===== src/rtl/econet_rx_frame_queue_if.sv =====
// Econet receive back-end bundle: bit-receiver strobes, station filter
// settings, external byte-buffer write port and the descriptor queue head.
// master = receiver/CPU side, slave = econet_rx_frame_queue.
// Handshake: a descriptor is transferred when desc_valid and desc_pop are
// both high in the same econet_clk cycle; desc_pop without desc_valid is
// ignored, and buf_we is a single-cycle write strobe with no back-pressure.
interface econet_rx_frame_queue_if #(
  parameter int BUF_AW     = 11,
  parameter int DESC_DEPTH = 4
);
  localparam int CW = $clog2(DESC_DEPTH + 1);

  logic [7:0]        rx_byte;
  logic              rx_byte_ready;
  logic              rx_frame_start;
  logic              rx_frame_end;
  logic [15:0]       rx_fcs;
  logic [15:0]       our_address;
  logic              promisc;

  logic              buf_we;
  logic [BUF_AW-1:0] buf_waddr;
  logic [7:0]        buf_wdata;

  logic              desc_valid;
  logic [BUF_AW-1:0] desc_start;
  logic [BUF_AW-1:0] desc_end;
  logic [BUF_AW:0]   desc_cnt;
  logic [31:0]       desc_address;
  logic [15:0]       desc_scout;
  logic              desc_pop;
  logic [CW-1:0]     desc_count;
  logic [7:0]        drop_count;
  logic [1:0]        dbg_state;

  modport master (
    output rx_byte, rx_byte_ready, rx_frame_start, rx_frame_end, rx_fcs,
           our_address, promisc, desc_pop,
    input  buf_we, buf_waddr, buf_wdata, desc_valid, desc_start, desc_end,
           desc_cnt, desc_address, desc_scout, desc_count, drop_count, dbg_state
  );

  modport slave (
    input  rx_byte, rx_byte_ready, rx_frame_start, rx_frame_end, rx_fcs,
           our_address, promisc, desc_pop,
    output buf_we, buf_waddr, buf_wdata, desc_valid, desc_start, desc_end,
           desc_cnt, desc_address, desc_scout, desc_count, drop_count, dbg_state
  );
endinterface


===== src/rtl/econet_rx_frame_queue.sv =====
// Econet receive frame queue: writes received bytes into a circular byte
// buffer, filters frames by destination, queues accepted frames as
// descriptors and protects queued frames from overwrite until popped.
// Optional: define ECONET_BCAST_EN to also accept destination FF FF.
module econet_rx_frame_queue #(
  parameter int          BUF_AW     = 11,
  parameter int          DESC_DEPTH = 4,
  parameter logic [15:0] FCS_GOOD   = 16'hF0B8,
  parameter int          MIN_LEN    = 6
) (
  input  logic                   econet_clk,
  input  logic                   valid_rst,
  econet_rx_frame_queue_if.slave bus
);
  localparam int QAW  = (DESC_DEPTH > 1) ? $clog2(DESC_DEPTH) : 1;
  localparam int CW   = $clog2(DESC_DEPTH + 1);
  localparam int CNTW = BUF_AW + 1;
  // descriptor word: {start, end, cnt, header bytes 5..0}
  localparam int DW   = 3 * BUF_AW + 49;
  localparam logic [CNTW-1:0] MIN_LEN_C = CNTW'(MIN_LEN);

  localparam logic [1:0] ST_IDLE = 2'd0;
  localparam logic [1:0] ST_RX   = 2'd1;
  localparam logic [1:0] ST_OVR  = 2'd2;

  logic [1:0]        r_state;
  logic [BUF_AW-1:0] r_wptr;
  logic [BUF_AW-1:0] r_fstart;
  logic [CNTW-1:0]   r_cnt;
  logic [47:0]       r_hdr;
  logic [DW-1:0]     r_q [DESC_DEPTH];
  logic [QAW-1:0]    r_rd;
  logic [QAW-1:0]    r_wr;
  logic [CW-1:0]     r_count;
  logic [7:0]        r_drop;

  logic              w_in_frame, w_pop, w_bound_ok, w_byte_rx, w_hit, w_we, w_ovr;
  logic              w_hdr_cap, w_filter, w_bcast, w_good, w_full, w_end;
  logic              w_push, w_abort, w_drop, w_valid;
  logic [QAW-1:0]    w_rd_next;
  logic [DW-1:0]     w_head, w_next;
  logic [BUF_AW-1:0] w_bound, w_wptr_inc, w_wptr_after;
  logic [CNTW-1:0]   w_cnt_eff;
  logic [47:0]       w_hdr_eff;

  assign w_in_frame = (r_state != ST_IDLE);
  assign w_valid    = (r_count != '0);
  assign w_pop      = bus.desc_pop & w_valid;
  assign w_rd_next  = r_rd + QAW'(1);
  assign w_head     = r_q[r_rd];
  assign w_next     = r_q[w_rd_next];

  // Protection boundary follows a pop in the same cycle.
  assign w_bound_ok = w_pop ? (r_count > CW'(1)) : w_valid;
  assign w_bound    = w_pop ? w_next[DW-1 -: BUF_AW] : w_head[DW-1 -: BUF_AW];

  assign w_byte_rx  = (r_state == ST_RX) & bus.rx_byte_ready;
  assign w_hit      = w_byte_rx & w_bound_ok & (r_wptr == w_bound);
  assign w_we       = w_byte_rx & ~w_hit;
  assign w_ovr      = (r_state == ST_OVR) | w_hit;
  assign w_wptr_inc = r_wptr + {{(BUF_AW-1){1'b0}}, w_we};

  assign w_hdr_cap  = w_in_frame & bus.rx_byte_ready;
  assign w_cnt_eff  = (w_hdr_cap & ~(&r_cnt)) ? r_cnt + CNTW'(1) : r_cnt;

  // Header as it stands including a byte strobed this cycle.
  always_comb begin
    w_hdr_eff = r_hdr;
    for (int i = 0; i < 6; i++) begin
      if (w_hdr_cap && r_cnt == CNTW'(i)) w_hdr_eff[8*i +: 8] = bus.rx_byte;
    end
  end

`ifdef ECONET_BCAST_EN
  assign w_bcast = (w_hdr_eff[15:0] == 16'hFFFF);
`else
  assign w_bcast = 1'b0;
`endif

  assign w_filter = bus.promisc | w_bcast |
                    ((w_hdr_eff[7:0] == bus.our_address[7:0]) &
                     (w_hdr_eff[15:8] == bus.our_address[15:8]));
  assign w_good   = (bus.rx_fcs == FCS_GOOD) & (w_cnt_eff >= MIN_LEN_C) & w_filter;
  assign w_full   = (r_count == CW'(DESC_DEPTH)) & ~w_pop;
  assign w_end    = w_in_frame & bus.rx_frame_end;
  assign w_push   = w_end & w_good & ~w_ovr & ~w_full;
  assign w_abort  = w_in_frame & bus.rx_frame_start & ~bus.rx_frame_end;
  assign w_drop   = (w_end & w_good & (w_ovr | w_full)) | w_abort;
  // Rejected or aborted frames hand their buffer space back.
  assign w_wptr_after = ((w_end & ~w_push) | w_abort) ? r_fstart : w_wptr_inc;

  // Frame reception state: write pointer, frame start, byte count, header.
  always_ff @(posedge econet_clk or posedge valid_rst) begin
    if (valid_rst) begin
      r_state  <= ST_IDLE;
      r_wptr   <= '0;
      r_fstart <= '0;
      r_cnt    <= '0;
      r_hdr    <= '0;
    end else begin
      r_wptr <= w_wptr_after;
      if (w_in_frame) begin
        r_cnt <= w_cnt_eff;
        r_hdr <= w_hdr_eff;
        if (w_hit) r_state <= ST_OVR;
      end
      if (w_end) r_state <= ST_IDLE;
      if (bus.rx_frame_start) begin
        r_fstart <= w_wptr_after;
        r_cnt    <= '0;
        r_hdr    <= '0;
        r_state  <= ST_RX;
      end
    end
  end

  // Descriptor queue pointers, occupancy and saturating drop counter.
  always_ff @(posedge econet_clk or posedge valid_rst) begin
    if (valid_rst) begin
      r_rd    <= '0;
      r_wr    <= '0;
      r_count <= '0;
      r_drop  <= '0;
    end else begin
      if (w_push) r_wr <= r_wr + QAW'(1);
      if (w_pop)  r_rd <= w_rd_next;
      r_count <= r_count + {{(CW-1){1'b0}}, w_push} - {{(CW-1){1'b0}}, w_pop};
      if (w_drop && r_drop != 8'hFF) r_drop <= r_drop + 8'd1;
    end
  end

  // Descriptor storage; only read through the valid-gated head outputs.
  always_ff @(posedge econet_clk) begin
    if (w_push) r_q[r_wr] <= {r_fstart, w_wptr_inc, w_cnt_eff, w_hdr_eff};
  end

  assign bus.buf_we       = w_we;
  assign bus.buf_waddr    = r_wptr;
  assign bus.buf_wdata    = w_we ? bus.rx_byte : 8'd0;
  assign bus.desc_valid   = w_valid;
  assign bus.desc_start   = w_valid ? w_head[DW-1 -: BUF_AW] : '0;
  assign bus.desc_end     = w_valid ? w_head[DW-1-BUF_AW -: BUF_AW] : '0;
  assign bus.desc_cnt     = w_valid ? w_head[48 +: CNTW] : '0;
  assign bus.desc_address = w_valid ? w_head[31:0] : 32'd0;
  assign bus.desc_scout   = w_valid ? {w_head[39:32], w_head[47:40]} : 16'd0;
  assign bus.desc_count   = r_count;
  assign bus.drop_count   = r_drop;
  assign bus.dbg_state    = r_state;
endmodule

===== src/flat_wrapper.sv =====
// flat-port wrapper written by rule: the top's interface ports become plain ports
module econet_rx_frame_queue_flat 
#(
  parameter int          BUF_AW     = 11,
  parameter int          DESC_DEPTH = 4,
  parameter logic [15:0] FCS_GOOD   = 16'hF0B8,
  parameter int          MIN_LEN    = 6
)
  (econet_clk, valid_rst, bus_rx_byte, bus_rx_byte_ready, bus_rx_frame_start, bus_rx_frame_end, bus_rx_fcs, bus_our_address, bus_promisc, bus_desc_pop, bus_buf_we, bus_buf_waddr, bus_buf_wdata, bus_desc_valid, bus_desc_start, bus_desc_end, bus_desc_cnt, bus_desc_address, bus_desc_scout, bus_desc_count, bus_drop_count, bus_dbg_state);
  econet_rx_frame_queue_if #(.BUF_AW(BUF_AW), .DESC_DEPTH(DESC_DEPTH)) bus_i ();
  input  logic econet_clk;
  input  logic valid_rst;
  input wire logic [$bits(bus_i.rx_byte)-1:0] bus_rx_byte;
  input wire logic [$bits(bus_i.rx_byte_ready)-1:0] bus_rx_byte_ready;
  input wire logic [$bits(bus_i.rx_frame_start)-1:0] bus_rx_frame_start;
  input wire logic [$bits(bus_i.rx_frame_end)-1:0] bus_rx_frame_end;
  input wire logic [$bits(bus_i.rx_fcs)-1:0] bus_rx_fcs;
  input wire logic [$bits(bus_i.our_address)-1:0] bus_our_address;
  input wire logic [$bits(bus_i.promisc)-1:0] bus_promisc;
  input wire logic [$bits(bus_i.desc_pop)-1:0] bus_desc_pop;
  output wire logic [$bits(bus_i.buf_we)-1:0] bus_buf_we;
  output wire logic [$bits(bus_i.buf_waddr)-1:0] bus_buf_waddr;
  output wire logic [$bits(bus_i.buf_wdata)-1:0] bus_buf_wdata;
  output wire logic [$bits(bus_i.desc_valid)-1:0] bus_desc_valid;
  output wire logic [$bits(bus_i.desc_start)-1:0] bus_desc_start;
  output wire logic [$bits(bus_i.desc_end)-1:0] bus_desc_end;
  output wire logic [$bits(bus_i.desc_cnt)-1:0] bus_desc_cnt;
  output wire logic [$bits(bus_i.desc_address)-1:0] bus_desc_address;
  output wire logic [$bits(bus_i.desc_scout)-1:0] bus_desc_scout;
  output wire logic [$bits(bus_i.desc_count)-1:0] bus_desc_count;
  output wire logic [$bits(bus_i.drop_count)-1:0] bus_drop_count;
  output wire logic [$bits(bus_i.dbg_state)-1:0] bus_dbg_state;
  assign bus_i.rx_byte = bus_rx_byte;
  assign bus_i.rx_byte_ready = bus_rx_byte_ready;
  assign bus_i.rx_frame_start = bus_rx_frame_start;
  assign bus_i.rx_frame_end = bus_rx_frame_end;
  assign bus_i.rx_fcs = bus_rx_fcs;
  assign bus_i.our_address = bus_our_address;
  assign bus_i.promisc = bus_promisc;
  assign bus_i.desc_pop = bus_desc_pop;
  assign bus_buf_we = bus_i.buf_we;
  assign bus_buf_waddr = bus_i.buf_waddr;
  assign bus_buf_wdata = bus_i.buf_wdata;
  assign bus_desc_valid = bus_i.desc_valid;
  assign bus_desc_start = bus_i.desc_start;
  assign bus_desc_end = bus_i.desc_end;
  assign bus_desc_cnt = bus_i.desc_cnt;
  assign bus_desc_address = bus_i.desc_address;
  assign bus_desc_scout = bus_i.desc_scout;
  assign bus_desc_count = bus_i.desc_count;
  assign bus_drop_count = bus_i.drop_count;
  assign bus_dbg_state = bus_i.dbg_state;
  econet_rx_frame_queue #(.BUF_AW(BUF_AW), .DESC_DEPTH(DESC_DEPTH), .FCS_GOOD(FCS_GOOD), .MIN_LEN(MIN_LEN)) u_core (.econet_clk(econet_clk), .valid_rst(valid_rst), .bus(bus_i));
endmodule

===== config.mk =====
export PLATFORM = ihp-sg13g2
export DESIGN_NAME = econet_rx_frame_queue_flat
export DESIGN_NICKNAME = d
export VERILOG_FILES = /design/src/rtl/econet_rx_frame_queue_if.sv /design/src/rtl/econet_rx_frame_queue.sv /design/src/flat_wrapper.sv
export SDC_FILE = /design/constraint.sdc
export NUM_CORES = 1
export LEC_CHECK = 0
export BUFFER_PORTS_ARGS = -buffer_cell sg13g2_buf_4
export CAP_MARGIN = 5
export CELL_PAD_IN_SITES_DETAIL_PLACEMENT = 0
export CELL_PAD_IN_SITES_GLOBAL_PLACEMENT = 1
export CORE_MARGIN = 18
export CORE_UTILIZATION = 50
export DETAILED_ROUTE_END_ITERATION = 6
export PLACE_DENSITY = 0.83
export SYNTH_ARGS = -nofsm -noshare
export SYNTH_HDL_FRONTEND = slang
export SYNTH_SLANG_ARGS = --single-unit

===== constraint.sdc =====
create_clock -name econet_clk -period 2.6 [get_ports econet_clk]
set_input_delay 0.39 -clock econet_clk [delete_from_list [all_inputs] [get_ports econet_clk]]
set_output_delay 0.39 -clock econet_clk [all_outputs]
set_load 0.02 [all_outputs]

==> results of run 1 <==
==> metal layers <==
metal,vias to the layer above,GRT usage [%]
Metal1,7997,-
Metal2,7082,25.2
Metal3,208,15.2
Metal4,0,0.155
Metal5,-,0
==> cell type report <==
class | instances | share of cell area, %
clock buffers | 66 | 6.48
multi-input cells | 1278 | 32.2
inverters | 30 | 0.369
tie cells | 328 | 5.15
repair buffers | 428 | 10.6
flip-flops and latches | 427 | 45.3
==> placed cells by master, fill, tap and decap left out, drive strengths merged <==
| cell type | n |
|---|---|
| and4 | 12 |
| nor2 | 93 |
| nand3b | 2 |
| a22oi | 9 |
| inv | 30 |
| nor2b | 30 |
| mux4 | 91 |
| a221oi | 5 |
| xnor2 | 43 |
| nand4 | 20 |
| a21oi | 61 |
| nand3 | 25 |
| nor4 | 10 |
| xor2 | 19 |
| tiehi | 328 |
| and3 | 7 |
| dfrbpq | 427 |
| or2 | 6 |
| or4 | 4 |
| buf | 494 |
| a21o | 8 |
| o21ai | 303 |
| nand2 | 305 |
| nor3 | 15 |
| and2 | 125 |
| mux2 | 76 |
| nand2b | 9 |
==> sequential cells by signal (all words and copies together), names as in the netlist <==
signal and cells:
u_core.r_rd 2, u_core.bus.buf_waddr 11, u_core.bus.drop_count 8, u_core.bus.desc_count 3
u_core.bus.dbg_state 2, u_core.r_cnt 12, u_core.r_fstart 11, u_core.r_q 328
u_core.r_hdr 48, u_core.r_wr 2
==> cells by family after synthesis <==
kind of cell,share of synthesized area [%]
flops,54.2
xor+xnor,2.33
compound gates,9.26
buf+inv,7.28
other cells,0.0188
simple gates,14.4
mux,12.6
==> through the flow <==
step                setup TNS, ps  std cells  total power (uW)  hold WS, ps
floorplan                       0       2268             11600          262
global placement                0       2467             12100          271
detailed placement           -101       2470             12100          276
CTS                        -0.842       2538             17700          248
global route                 -114       2557             18100          244
finish                          0       2557             17700          266
==> worst register-to-register path: cells and delay by family, from the launching register on <==
family	cells	stage delay [ps]
simple gates	5	950
flops	1	210
mux	1	160
compound gates	2	290
buf+inv	6	690
==> what timing repair did <==
action                     4_1_cts  5_1_grt
setup endpoints to repair       46      100
pin swaps                        3       13
resized for setup               12       20
setup buffers                    2       19
==> report_power, final <==
group	switching [uW]	internal, uW
logic	1050	1830
clock network	1930	3690
registers	123	9060
==> worst max path at each step <==
stage	startpoint	to	slack (ps)	depth (start not counted)
finish	u_core.r_rd[0]	bus_buf_wdata[0]	130	11
global route	u_core.bus.dbg_state[1]	u_core.r_q[3][28]	-60	15
CTS	u_core.r_rd[0]	bus_buf_wdata[0]	-0.8	11
detailed placement	bus_rx_byte_ready	u_core.r_q[1][43]	-60	14
global placement	u_core.r_rd[0]	bus_buf_wdata[1]	110	12
floorplan	valid_rst	u_core.bus.buf_waddr[0]	300	1
==> flow_summary.rst, run 1 <==
.. list-table::
   :header-rows: 1

   * - Metric
     - Value
   * - Routability-driven placement congestion ratio
     - approximately 0.5
   * - Sequential-to-total area share from yosys stat
     - between 50% and 60%
   * - Most instantiated library cell after synthesis
     - sg13g2_dfrbpq_1
   * - Root Buffer
     - sg13g2_buf_16
   * - Type of the setup path with the least slack
     - flop to output port
   * - Layout Skew
     - 10.8 ps
   * - Share of the clock period used by the worst path after layout
     - 94.9%
   * - Via count
     - 15287
   * - Final std cell area, no fill
     - 46200 sq um
   * - Metal2 WL
     - roughly 42 mm
   * - DP Area
     - 43000 sq um
   * - Antenna violations before repair
     - 0
   * - Metal3 layer wire length in the routed design
     - 32.0 mm
   * - Estimated wirelength of the detail-placed design
     - 58.8 mm
   * - Crit-path leading delay family
     - simple AND/OR/NAND/NOR gates
   * - Power per Cell Area
     - 383 nW/um^2
   * - Number of max-fanout violations in the final report
     - 0
   * - Cell count of the worst reg-to-reg path
     - 14
   * - Latest clock arrival within the worst-skew pair
     - between 200 and 300 ps
   * - Cell with the biggest individual delay on the critical path
     - sg13g2_mux4_1
   * - Result of the run
     - finished, final reports clean
   * - Effective utilization at floorplan
     - 50.4%
   * - Detailed-route vias per instance
     - 5.98
   * - IO buf count
     - 162
   * - Wire length of the first global-routing pass
     - between 100 and 150 mm
   * - Most repeated library cell on the critical path
     - sg13g2_nand4_1
   * - Startpoint type of the worst setup path
     - flop
   * - Critical path capture point type
     - output port
   * - Slew at the pin with the worst max-slew slack
     - 569 ps
   * - Detailed-routed wire length on Metal4
     - 1.28 mm
   * - Number of filler cells placed in the layout
     - 3850
   * - Final Net Count
     - 2603
   * - Register clock-pin slew on the reported worst setup and hold paths
     - 30 ps
   * - Via count of the first global-routing pass
     - 15707
   * - # hold bufs at CTS
     - 0
   * - Number of well taps
     - 0
   * - Number of antenna diodes
     - 0
   * - Terminus of the critical flop-to-flop path
     - u_core.r_q[3][28]
   * - Area occupied by multi-input gates
     - ~15000 sq um
   * - Number of instances in the synthesized netlist
     - about 1900
   * - Final-report setup violation count
     - 0
   * - Number of routed nets with antenna violations
     - 0
   * - Worst path required time
     - 2210 ps
   * - Total die area
     - 98500 sq um
   * - Syn-to-layout area delta
     - 19.8%
   * - Fin crit period
     - 2470 ps
   * - Timing-limited maximum frequency
     - 405 MHz
   * - Top cell type by total area after synthesis
     - sg13g2_dfrbpq_1
   * - Count of clock tree sinks
     - approximately 430
   * - Area share of the largest cell type after synthesis
     - 54.2%
   * - Count of buffer and inverter cells on the critical path
     - 3
   * - Ranking of synthesized cells by instance count
     - sg13g2_dfrbpq_1 (427), sg13g2_nand2_1 (305), sg13g2_o21ai_1 (303)
   * - Maximum fanout count along the critical path
     - 8
   * - Arrival time at the worst endpoint
     - 2080 ps
   * - Overall die height
     - 314 microns
   * - Worst hold path stage count
     - 2
   * - CTS HTree Levels
     - 3
   * - Reg-to-reg startpoint
     - u_core.r_cnt[6]
   * - Critical-path cell list
     - buf_2 -> mux4_1 -> or2_1 -> nand4_1 -> a22oi_1 -> nand4_1 -> or4_1 -> nor2b_2 -> buf_8 -> and2_1 -> buf_4
   * - FP Rows
     - 73
   * - Number of buffers created by CTS
     - 63
   * - Syn avg cell area
     - 19.9 sq um
   * - Drc violations
     - 0
   * - Final hold vios
     - 0
   * - Count of warnings emitted by yosys
     - 1
   * - GRT overflow
     - 0
   * - Number of register bits inferred by synthesis
     - 427
   * - DR pass1 iterations
     - 5
   * - Largest buffer count on any clock path
     - 3
   * - Peak VDD IR
     - 28.0 mV
   * - Type of the most critical hold path
     - input pin to flop
   * - Post-route worst setup slack
     - 133 ps
   * - Total area of sequential cells
     - 20900 sq um
   * - Headroom to the max-slew limit
     - 77.3%
   * - Capture endpoint of the worst hold path
     - u_core.bus.dbg_state[1]
   * - Setup WS pre-CTS
     - -59.2 ps
   * - Top cells by area in the synthesized netlist
     - sg13g2_dfrbpq_1 (54%), sg13g2_mux4_1 (9.0%), sg13g2_o21ai_1 (7.1%), sg13g2_nand2_1 (5.7%), sg13g2_mux2_1 (3.6%)
   * - Fraction of layout instances using a drive strength above 1
     - 12.8%
   * - Netlist area before placement
     - 38600 sq um
   * - Number of top-level pins
     - 163
   * - Slack of the worst reg-to-reg path
     - 150 ps
   * - Unique cell type count in the Yosys netlist
     - 35
   * - Number of maximum-capacitance violations
     - 0
   * - Average wire per cell in the routed design
     - 29.4 microns
   * - Die span in x
     - approximately 310 microns
   * - Final Routed Wirelength
     - 75.3 mm
   * - RSZ-0062 raised after global routing
     - yes
   * - Highest metal layer with signal wires
     - Metal4
   * - Layout Utilization
     - around three fifths
   * - Source of the worst hold timing path
     - bus_rx_frame_start
   * - Most common flop cell mapped by yosys
     - sg13g2_dfrbpq_1
   * - Largest net degree at the start of global routing
     - 9
   * - GR Util All Layers
     - 9.89%
   * - CTS tree
     - built
   * - Leakage power summed over all cells
     - 2.20 uW
   * - First-iteration detailed-routing DRC count
     - 812
   * - Max-slew violations
     - 0
   * - Worst path max stage delay
     - roughly 240 ps
   * - Area of the core region
     - around 77000 sq um
Power figures use the tool's default switching activity.
==> run 2: changes to the inputs <==
==> constraint.sdc (replaced) <==
create_clock -name econet_clk -period 2.7 [get_ports econet_clk]
set_input_delay 0.405 -clock econet_clk [delete_from_list [all_inputs] [get_ports econet_clk]]
set_output_delay 0.405 -clock econet_clk [all_outputs]
set_load 0.02 [all_outputs]
==> run 2 against run 1 <==
Net effect: sequential power fell by 3.7%; core utilization fell by 0.63 points; clock-buffer cell count did not move; via count fell by 0.68%; sequential share of layout area rose by 0.47 points; critical path type unchanged; first-iteration DRC count fell by 6.2%; clock power fell by 4.1%; worst hold slack improved by 15 ps; cell count fell by 1.0%; non-clock buffer count fell by 26; register-to-register slack improved by 60 ps; largest cell class unchanged; power fell by 4.1%.
==> flow_summary.rst, run 2 (synthesized netlist as in run 1, its figures left out) <==
.. list-table::
   :header-rows: 1

   * - Metric
     - Value
   * - Result of the run
     - finished, final reports clean
   * - Register clock-pin slew on the reported worst setup and hold paths
     - 30 ps
   * - Syn-to-layout area delta
     - 18.5%
   * - Final Net Count
     - 2577
   * - Area of the core region
     - 76600 sq um
   * - Root Buffer
     - sg13g2_buf_16
   * - CTS HTree Levels
     - 3
   * - Count of clock tree sinks
     - 427
   * - Number of max-fanout violations in the final report
     - 0
   * - Metal3 layer wire length in the routed design
     - ~32 mm
   * - Capture endpoint of the worst hold path
     - u_core.r_q[0][17]
   * - Final Routed Wirelength
     - 73.5 mm
   * - Max-slew violations
     - 0
   * - Detailed-routed wire length on Metal4
     - ~1.7 mm
   * - Overall die height
     - 314 microns
   * - Wire length of the first global-routing pass
     - 112 mm
   * - Setup WS pre-CTS
     - 83.7 ps
   * - Routability-driven placement congestion ratio
     - 0.494
   * - Headroom to the max-slew limit
     - 79.5%
   * - Arrival time at the worst endpoint
     - 2130 ps
   * - Number of buffers created by CTS
     - 63
   * - Detailed-route vias per instance
     - 6.00
   * - Number of antenna diodes
     - 0
   * - Worst hold path stage count
     - 2
   * - Final hold vios
     - 0
   * - Source of the worst hold timing path
     - u_core.r_q[0][17]
   * - Cell count of the worst reg-to-reg path
     - 16
   * - Slack of the worst reg-to-reg path
     - 210 ps
   * - Average wire per cell in the routed design
     - 29.0 microns
   * - Fraction of layout instances using a drive strength above 1
     - 11.8%
   * - First-iteration detailed-routing DRC count
     - approximately 760
   * - Latest clock arrival within the worst-skew pair
     - 280 ps
   * - Terminus of the critical flop-to-flop path
     - u_core.r_q[0][62]
   * - Startpoint type of the worst setup path
     - flop
   * - GRT overflow
     - 0
   * - Largest buffer count on any clock path
     - 3
   * - Die span in x
     - 314 microns
   * - RSZ-0062 raised after global routing
     - no
   * - Metal2 WL
     - 40.2 mm
   * - Register bank with the most flops
     - u_core.r_q
   * - Type of the most critical hold path
     - flop to flop
   * - CTS tree
     - built
   * - Number of maximum-capacitance violations
     - 0
   * - Final total power
     - approximately 17000 uW
   * - Timing-limited maximum frequency
     - 395 MHz
   * - Critical path capture point type
     - output port
   * - Number of routed nets with antenna violations
     - 0
   * - Aggregate negative setup slack
     - 0 ps
   * - FP Rows
     - 73
   * - Worst path required time
     - 2300 ps
   * - Reg-to-reg startpoint
     - u_core.r_rd[1]
   * - Type of the setup path with the least slack
     - flop to output port
   * - Leading cell type in the layout, fill and taps excluded
     - sg13g2_dfrbpq_1
   * - Estimated wirelength of the detail-placed design
     - 58.0 mm
   * - Number of flip-flops in the largest register
     - 328
   * - IO buf count
     - about 160
   * - Via count of the first global-routing pass
     - 15530
   * - Peak VDD IR
     - 11.5 mV
   * - GR Util All Layers
     - approximately a tenth
   * - Slew at the pin with the worst max-slew slack
     - a little over 500 ps
   * - Antenna violations before repair
     - 0
   * - Drc violations
     - 0
   * - Largest net degree at the start of global routing
     - 9
   * - Fin crit period
     - roughly 2500 ps
   * - Critical Path Source
     - u_core.r_rd[1]
   * - Number of well taps
     - 0
   * - Maximum fanout count along the critical path
     - 8
   * - Share of the clock period used by the worst path after layout
     - a little over nine tenths
   * - Largest registers
     - u_core.r_q (328), u_core.r_hdr (48), u_core.r_cnt (12)
   * - Via count
     - around 15000
   * - Leading cell types in the layout, fill and taps excluded
     - sg13g2_dfrbpq_1 (425), sg13g2_tiehi (328), sg13g2_nand2_1 (304), sg13g2_o21ai_1 (303), sg13g2_buf_1 (185)
   * - Effective utilization at floorplan
     - 50.4%
   * - Post-route worst setup slack
     - 167 ps
   * - Total die area
     - 98500 sq um
   * - Number of top-level pins
     - 163
   * - Leakage power summed over all cells
     - 2.23 uW
   * - Layout Skew
     - 8.38 ps
   * - Highest metal layer with signal wires
     - Metal4
   * - Final-report setup violation count
     - 0
   * - Power per Cell Area
     - 371 nW/um^2
   * - # hold bufs at CTS
     - 0
   * - DR pass1 iterations
     - 5
-- run 2: layout make-up --
cell class              instances  area (sq um)
fillers                      3837         30800
clock buffers                  66          2990
multi-input cells            1278         14900
flip-flops and latches        427         20900
tie cells                     328          2380
repair buffers                402          4410
inverters                      30           167
-- run 2: repair_timing --
action,4_1_cts,5_1_grt
setup endpoints to repair,27,151
setup buffers,0,4
pin swaps,0,8
gates resized for setup,5,11
-- run 2: worst max path at each step --
stage	end	depth (start not counted)
2_1_floorplan	u_core.bus.buf_waddr[0]	1
3_3_place_gp	u_core.r_q[1][32]	13
3_5_place_dp	u_core.r_q[1][9]	12
4_1_cts	bus_desc_scout[1]	10
5_1_grt	bus_buf_wdata[1]	12
6_report	bus_buf_wdata[5]	12
-- run 2: per-layer routing --
metal | GRT usage, % | up-vias
Metal2 | 24.3 | 6978
Metal1 | - | 7938
Metal4 | 0.0129 | 0
Metal5 | 0 | -
Metal3 | 15.0 | 267
-- run 2: power by group --
| group | switching (uW) | internal [uW] |
|---|---|---|
| logic | 999 | 1730 |
| clock network | 1840 | 3550 |
| registers | 120 | 8720 |
| total | 2960 | 14000 |
-- run 2: stage by stage --
step	hold slack, ps	area [sq um]	std cells	util [%]
floorplan	262	41000	2268	-
global placement	270	42700	2460	55.7
detailed placement	276	42700	2461	55.7
CTS	279	45700	2527	59.7
global route	284	45700	2531	59.7
finish	281	45700	2531	59.7
-- run 2: critical path, cell delays in order (launching register included) --
cell,delay [ps]
sg13g2_dfrbpq_1,200
sg13g2_buf_4,150
sg13g2_buf_2,140
sg13g2_mux4_1,280
sg13g2_or4_1,170
sg13g2_o21ai_1,50
sg13g2_a221oi_1,60
sg13g2_nand4_1,80
sg13g2_or4_1,140
sg13g2_nor2b_2,190
sg13g2_buf_4,160
sg13g2_and2_1,110
sg13g2_buf_4,100
==> run 3: changes to the inputs <==
--- a/config.mk
+++ b/config.mk
@@ -12,7 +12,7 @@
 export CORE_MARGIN = 18
 export CORE_UTILIZATION = 50
 export DETAILED_ROUTE_END_ITERATION = 6
-export PLACE_DENSITY = 0.83
+export PLACE_DENSITY_LB_ADDON = 0.1
 export SYNTH_ARGS = -nofsm -noshare
 export SYNTH_HDL_FRONTEND = slang
 export SYNTH_SLANG_ARGS = --single-unit
==> run 3 against run 2 <==
Net effect: non-clock buffer count rose by 8; design area up 0.54%; power fell by 0.24%; critical path depth is 5 lower; global-route usage up 0.11 points; flip-flop and latch count unchanged; fmax rose by 0.27%; die area did not move; sequential share of layout area decreased by 0.25 points; combinational power is essentially flat; register-to-register slack better by 70 ps; sequential power about the same; critical endpoint is now bus_desc_address[23]; largest cell class unchanged.
==> flow_summary.rst, run 3 (synthesized netlist as in run 1, its figures left out) <==
.. list-table::
   :header-rows: 1

   * - Metric
     - Value
   * - Estimated wirelength of the detail-placed design
     - 57.9 mm
   * - Combinational group share of total power
     - approximately 16%
   * - Register bank with the most flops
     - u_core.r_q
   * - Die span in x
     - ~310 microns
   * - Number of flip-flops in the largest register
     - about 330
   * - Arrival time at the worst endpoint
     - 2120 ps
   * - Number of maximum-capacitance violations
     - 0
   * - Overall die height
     - between 300 and 400 microns
   * - Number of routed nets with antenna violations
     - 0
   * - Number of antenna diodes
     - 0
   * - Via count
     - ~15000
   * - Leading cell type in the layout, fill and taps excluded
     - sg13g2_dfrbpq_1
   * - Headroom to the max-slew limit
     - 77.2%
   * - Via count of the first global-routing pass
     - ~16000
   * - Effective utilization at floorplan
     - 50.4%
   * - Fin crit period
     - around 2500 ps
   * - CTS HTree Levels
     - 3
   * - Number of top-level pins
     - 163
   * - Type of the most critical hold path
     - flop to flop
   * - Worst path required time
     - 2300 ps
   * - Detailed-routed wire length on Metal4
     - ~910 microns
   * - RSZ-0062 raised after global routing
     - no
   * - Final-report setup violation count
     - 0
   * - Metal2 WL
     - 40.6 mm
   * - IO buf count
     - 162
   * - Largest registers
     - u_core.r_q (328), u_core.r_hdr (48), u_core.r_cnt (12)
   * - Count of clock tree sinks
     - 427
   * - Metal3 layer wire length in the routed design
     - 32.3 mm
   * - First-iteration detailed-routing DRC count
     - 756
   * - Switch share
     - 17.4%
   * - Area occupied by multi-input gates
     - 14900 sq um
   * - Timing-limited maximum frequency
     - 396 MHz
   * - Result of the run
     - finished, final reports clean
   * - Largest buffer count on any clock path
     - 3
   * - Register clock-pin slew on the reported worst setup and hold paths
     - 20 ps
   * - Sequential power share
     - a little over half
   * - FP Rows
     - 73
   * - Fraction of layout instances using a drive strength above 1
     - approximately an eighth
   * - Critical path capture point type
     - output port
   * - Share of the clock period used by the worst path after layout
     - 93.6%
   * - Final hold vios
     - 0
   * - Latest clock arrival within the worst-skew pair
     - around 290 ps
   * - Layout Skew
     - 8.25 ps
   * - Final Net Count
     - 2585
   * - Drc violations
     - 0
   * - Type of the setup path with the least slack
     - flop to output port
   * - Maximum fanout count along the critical path
     - 8
   * - Number of filler cells placed in the layout
     - 3885
   * - Detailed-route vias per instance
     - 5.92
   * - Peak VDD IR
     - 10.2 mV
   * - Syn-to-layout area delta
     - 19.2%
   * - GR Util All Layers
     - 9.69%
   * - Number of well taps
     - 0
   * - Power per Cell Area
     - around 370 nW/um^2
   * - CTS tree
     - built
   * - Number of max-fanout violations in the final report
     - 0
   * - # hold bufs at CTS
     - 0
   * - Clock Power Share
     - a little under a third
   * - Routability-driven placement congestion ratio
     - 0.500
   * - Area of the core region
     - between 70000 and 80000 sq um
   * - Max-slew violations
     - 0
   * - Antenna violations before repair
     - 0
   * - Cell internal power dissipation
     - 14000 uW
   * - GRT overflow
     - 0
   * - Largest net degree at the start of global routing
     - 9
   * - Total die area
     - 98500 sq um
   * - Aggregate negative setup slack
     - 0 ps
   * - Number of buffers created by CTS
     - 63
   * - Leading cell types in the layout, fill and taps excluded
     - sg13g2_dfrbpq_1 (426), sg13g2_tiehi (328), sg13g2_nand2_1 (305), sg13g2_o21ai_1 (303), sg13g2_buf_4 (175)
   * - DR pass1 iterations
     - 4
   * - Startpoint type of the worst setup path
     - flop
   * - Root Buffer
     - sg13g2_buf_16
   * - Slew at the pin with the worst max-slew slack
     - around 570 ps
   * - Wire length of the first global-routing pass
     - 113 mm
   * - Net switching power figure
     - 2940 uW
   * - Average wire per cell in the routed design
     - 29.0 microns
   * - Final Routed Wirelength
     - 73.8 mm
   * - Total area of sequential cells
     - 20900 sq um
   * - Layout Utilization
     - approximately three fifths
   * - Leakage power summed over all cells
     - about 2.2 uW
[run 3: power groups by stage]
stage                     sequential [uW]  clock (uW)  combinational, uW
after global placement               8900           0               2700
after CTS                            8830        5450               2710
after global routing                 8840        5660               2840
final                                8830        5390               2700
after detailed placement             8900           0               2700
after floorplan                      8860           0               2280
[run 3: path summary, 6_finish.rpt]
kind / end / from / slack (ps) / cells past startpoint
worst max-delay path: bus_desc_address[23] / u_core.r_rd[1] / 170 / 7
min in group asynchronous: u_core.r_rd[0] / valid_rst / 530 / 2
worst min-delay path: u_core.r_q[0][3] / u_core.r_q[0][3] / 280 / 2
worst min register to register: u_core.r_q[0][3] / u_core.r_q[0][3] / 280 / 2
max in group asynchronous: u_core.r_hdr[42] / valid_rst / 1390 / 5
worst max register to register: u_core.r_q[1][29] / u_core.bus.dbg_state[0] / 280 / 13
[run 3: final cells by class]
| cell class | count | share of cell area [%] |
|---|---|---|
| timing repair buffer | 410 | 10.1 |
| clock buffer | 66 | 6.51 |
| sequential | 427 | 45.5 |
| inverter | 30 | 0.363 |
| multi-input combinational | 1278 | 32.3 |
| tie | 328 | 5.18 |
[run 3: what timing repair did]
item | CTS | global route
setup buffers | 1 | 3
pin swaps | 0 | 3
gates resized for setup | 3 | 9
setup endpoints to repair | 25 | 43
[run 3: routing by layer]
metal	vias up	part of all wire, %	global-route usage, %
Metal2	6912	55	24.2
Metal3	157	44	15.4
Metal5	-	0	0
Metal4	0	1.2	0.0388
Metal1	7952	-	-
[run 3: metrics by stage]
step,cell area (sq um),total power [uW],setup slack (ps),instances,hold WS (ps)
after global placement,42900,11600,133,2469,271
after detailed placement,42900,11600,108,2469,275
after CTS,45900,17000,1.02,2536,260
after global routing,46000,17300,12.8,2539,267
after floorplan,41000,11100,382,2268,262
final,46000,16900,174,2539,280
[run 3: critical path, cell delays in order, from the launching register on]
cell,delay [ps]
sg13g2_dfrbpq_1,180
sg13g2_buf_4,140
sg13g2_buf_1,230
sg13g2_buf_1,340
sg13g2_buf_1,410
sg13g2_mux4_1,340
sg13g2_and2_1,90
sg13g2_buf_4,80
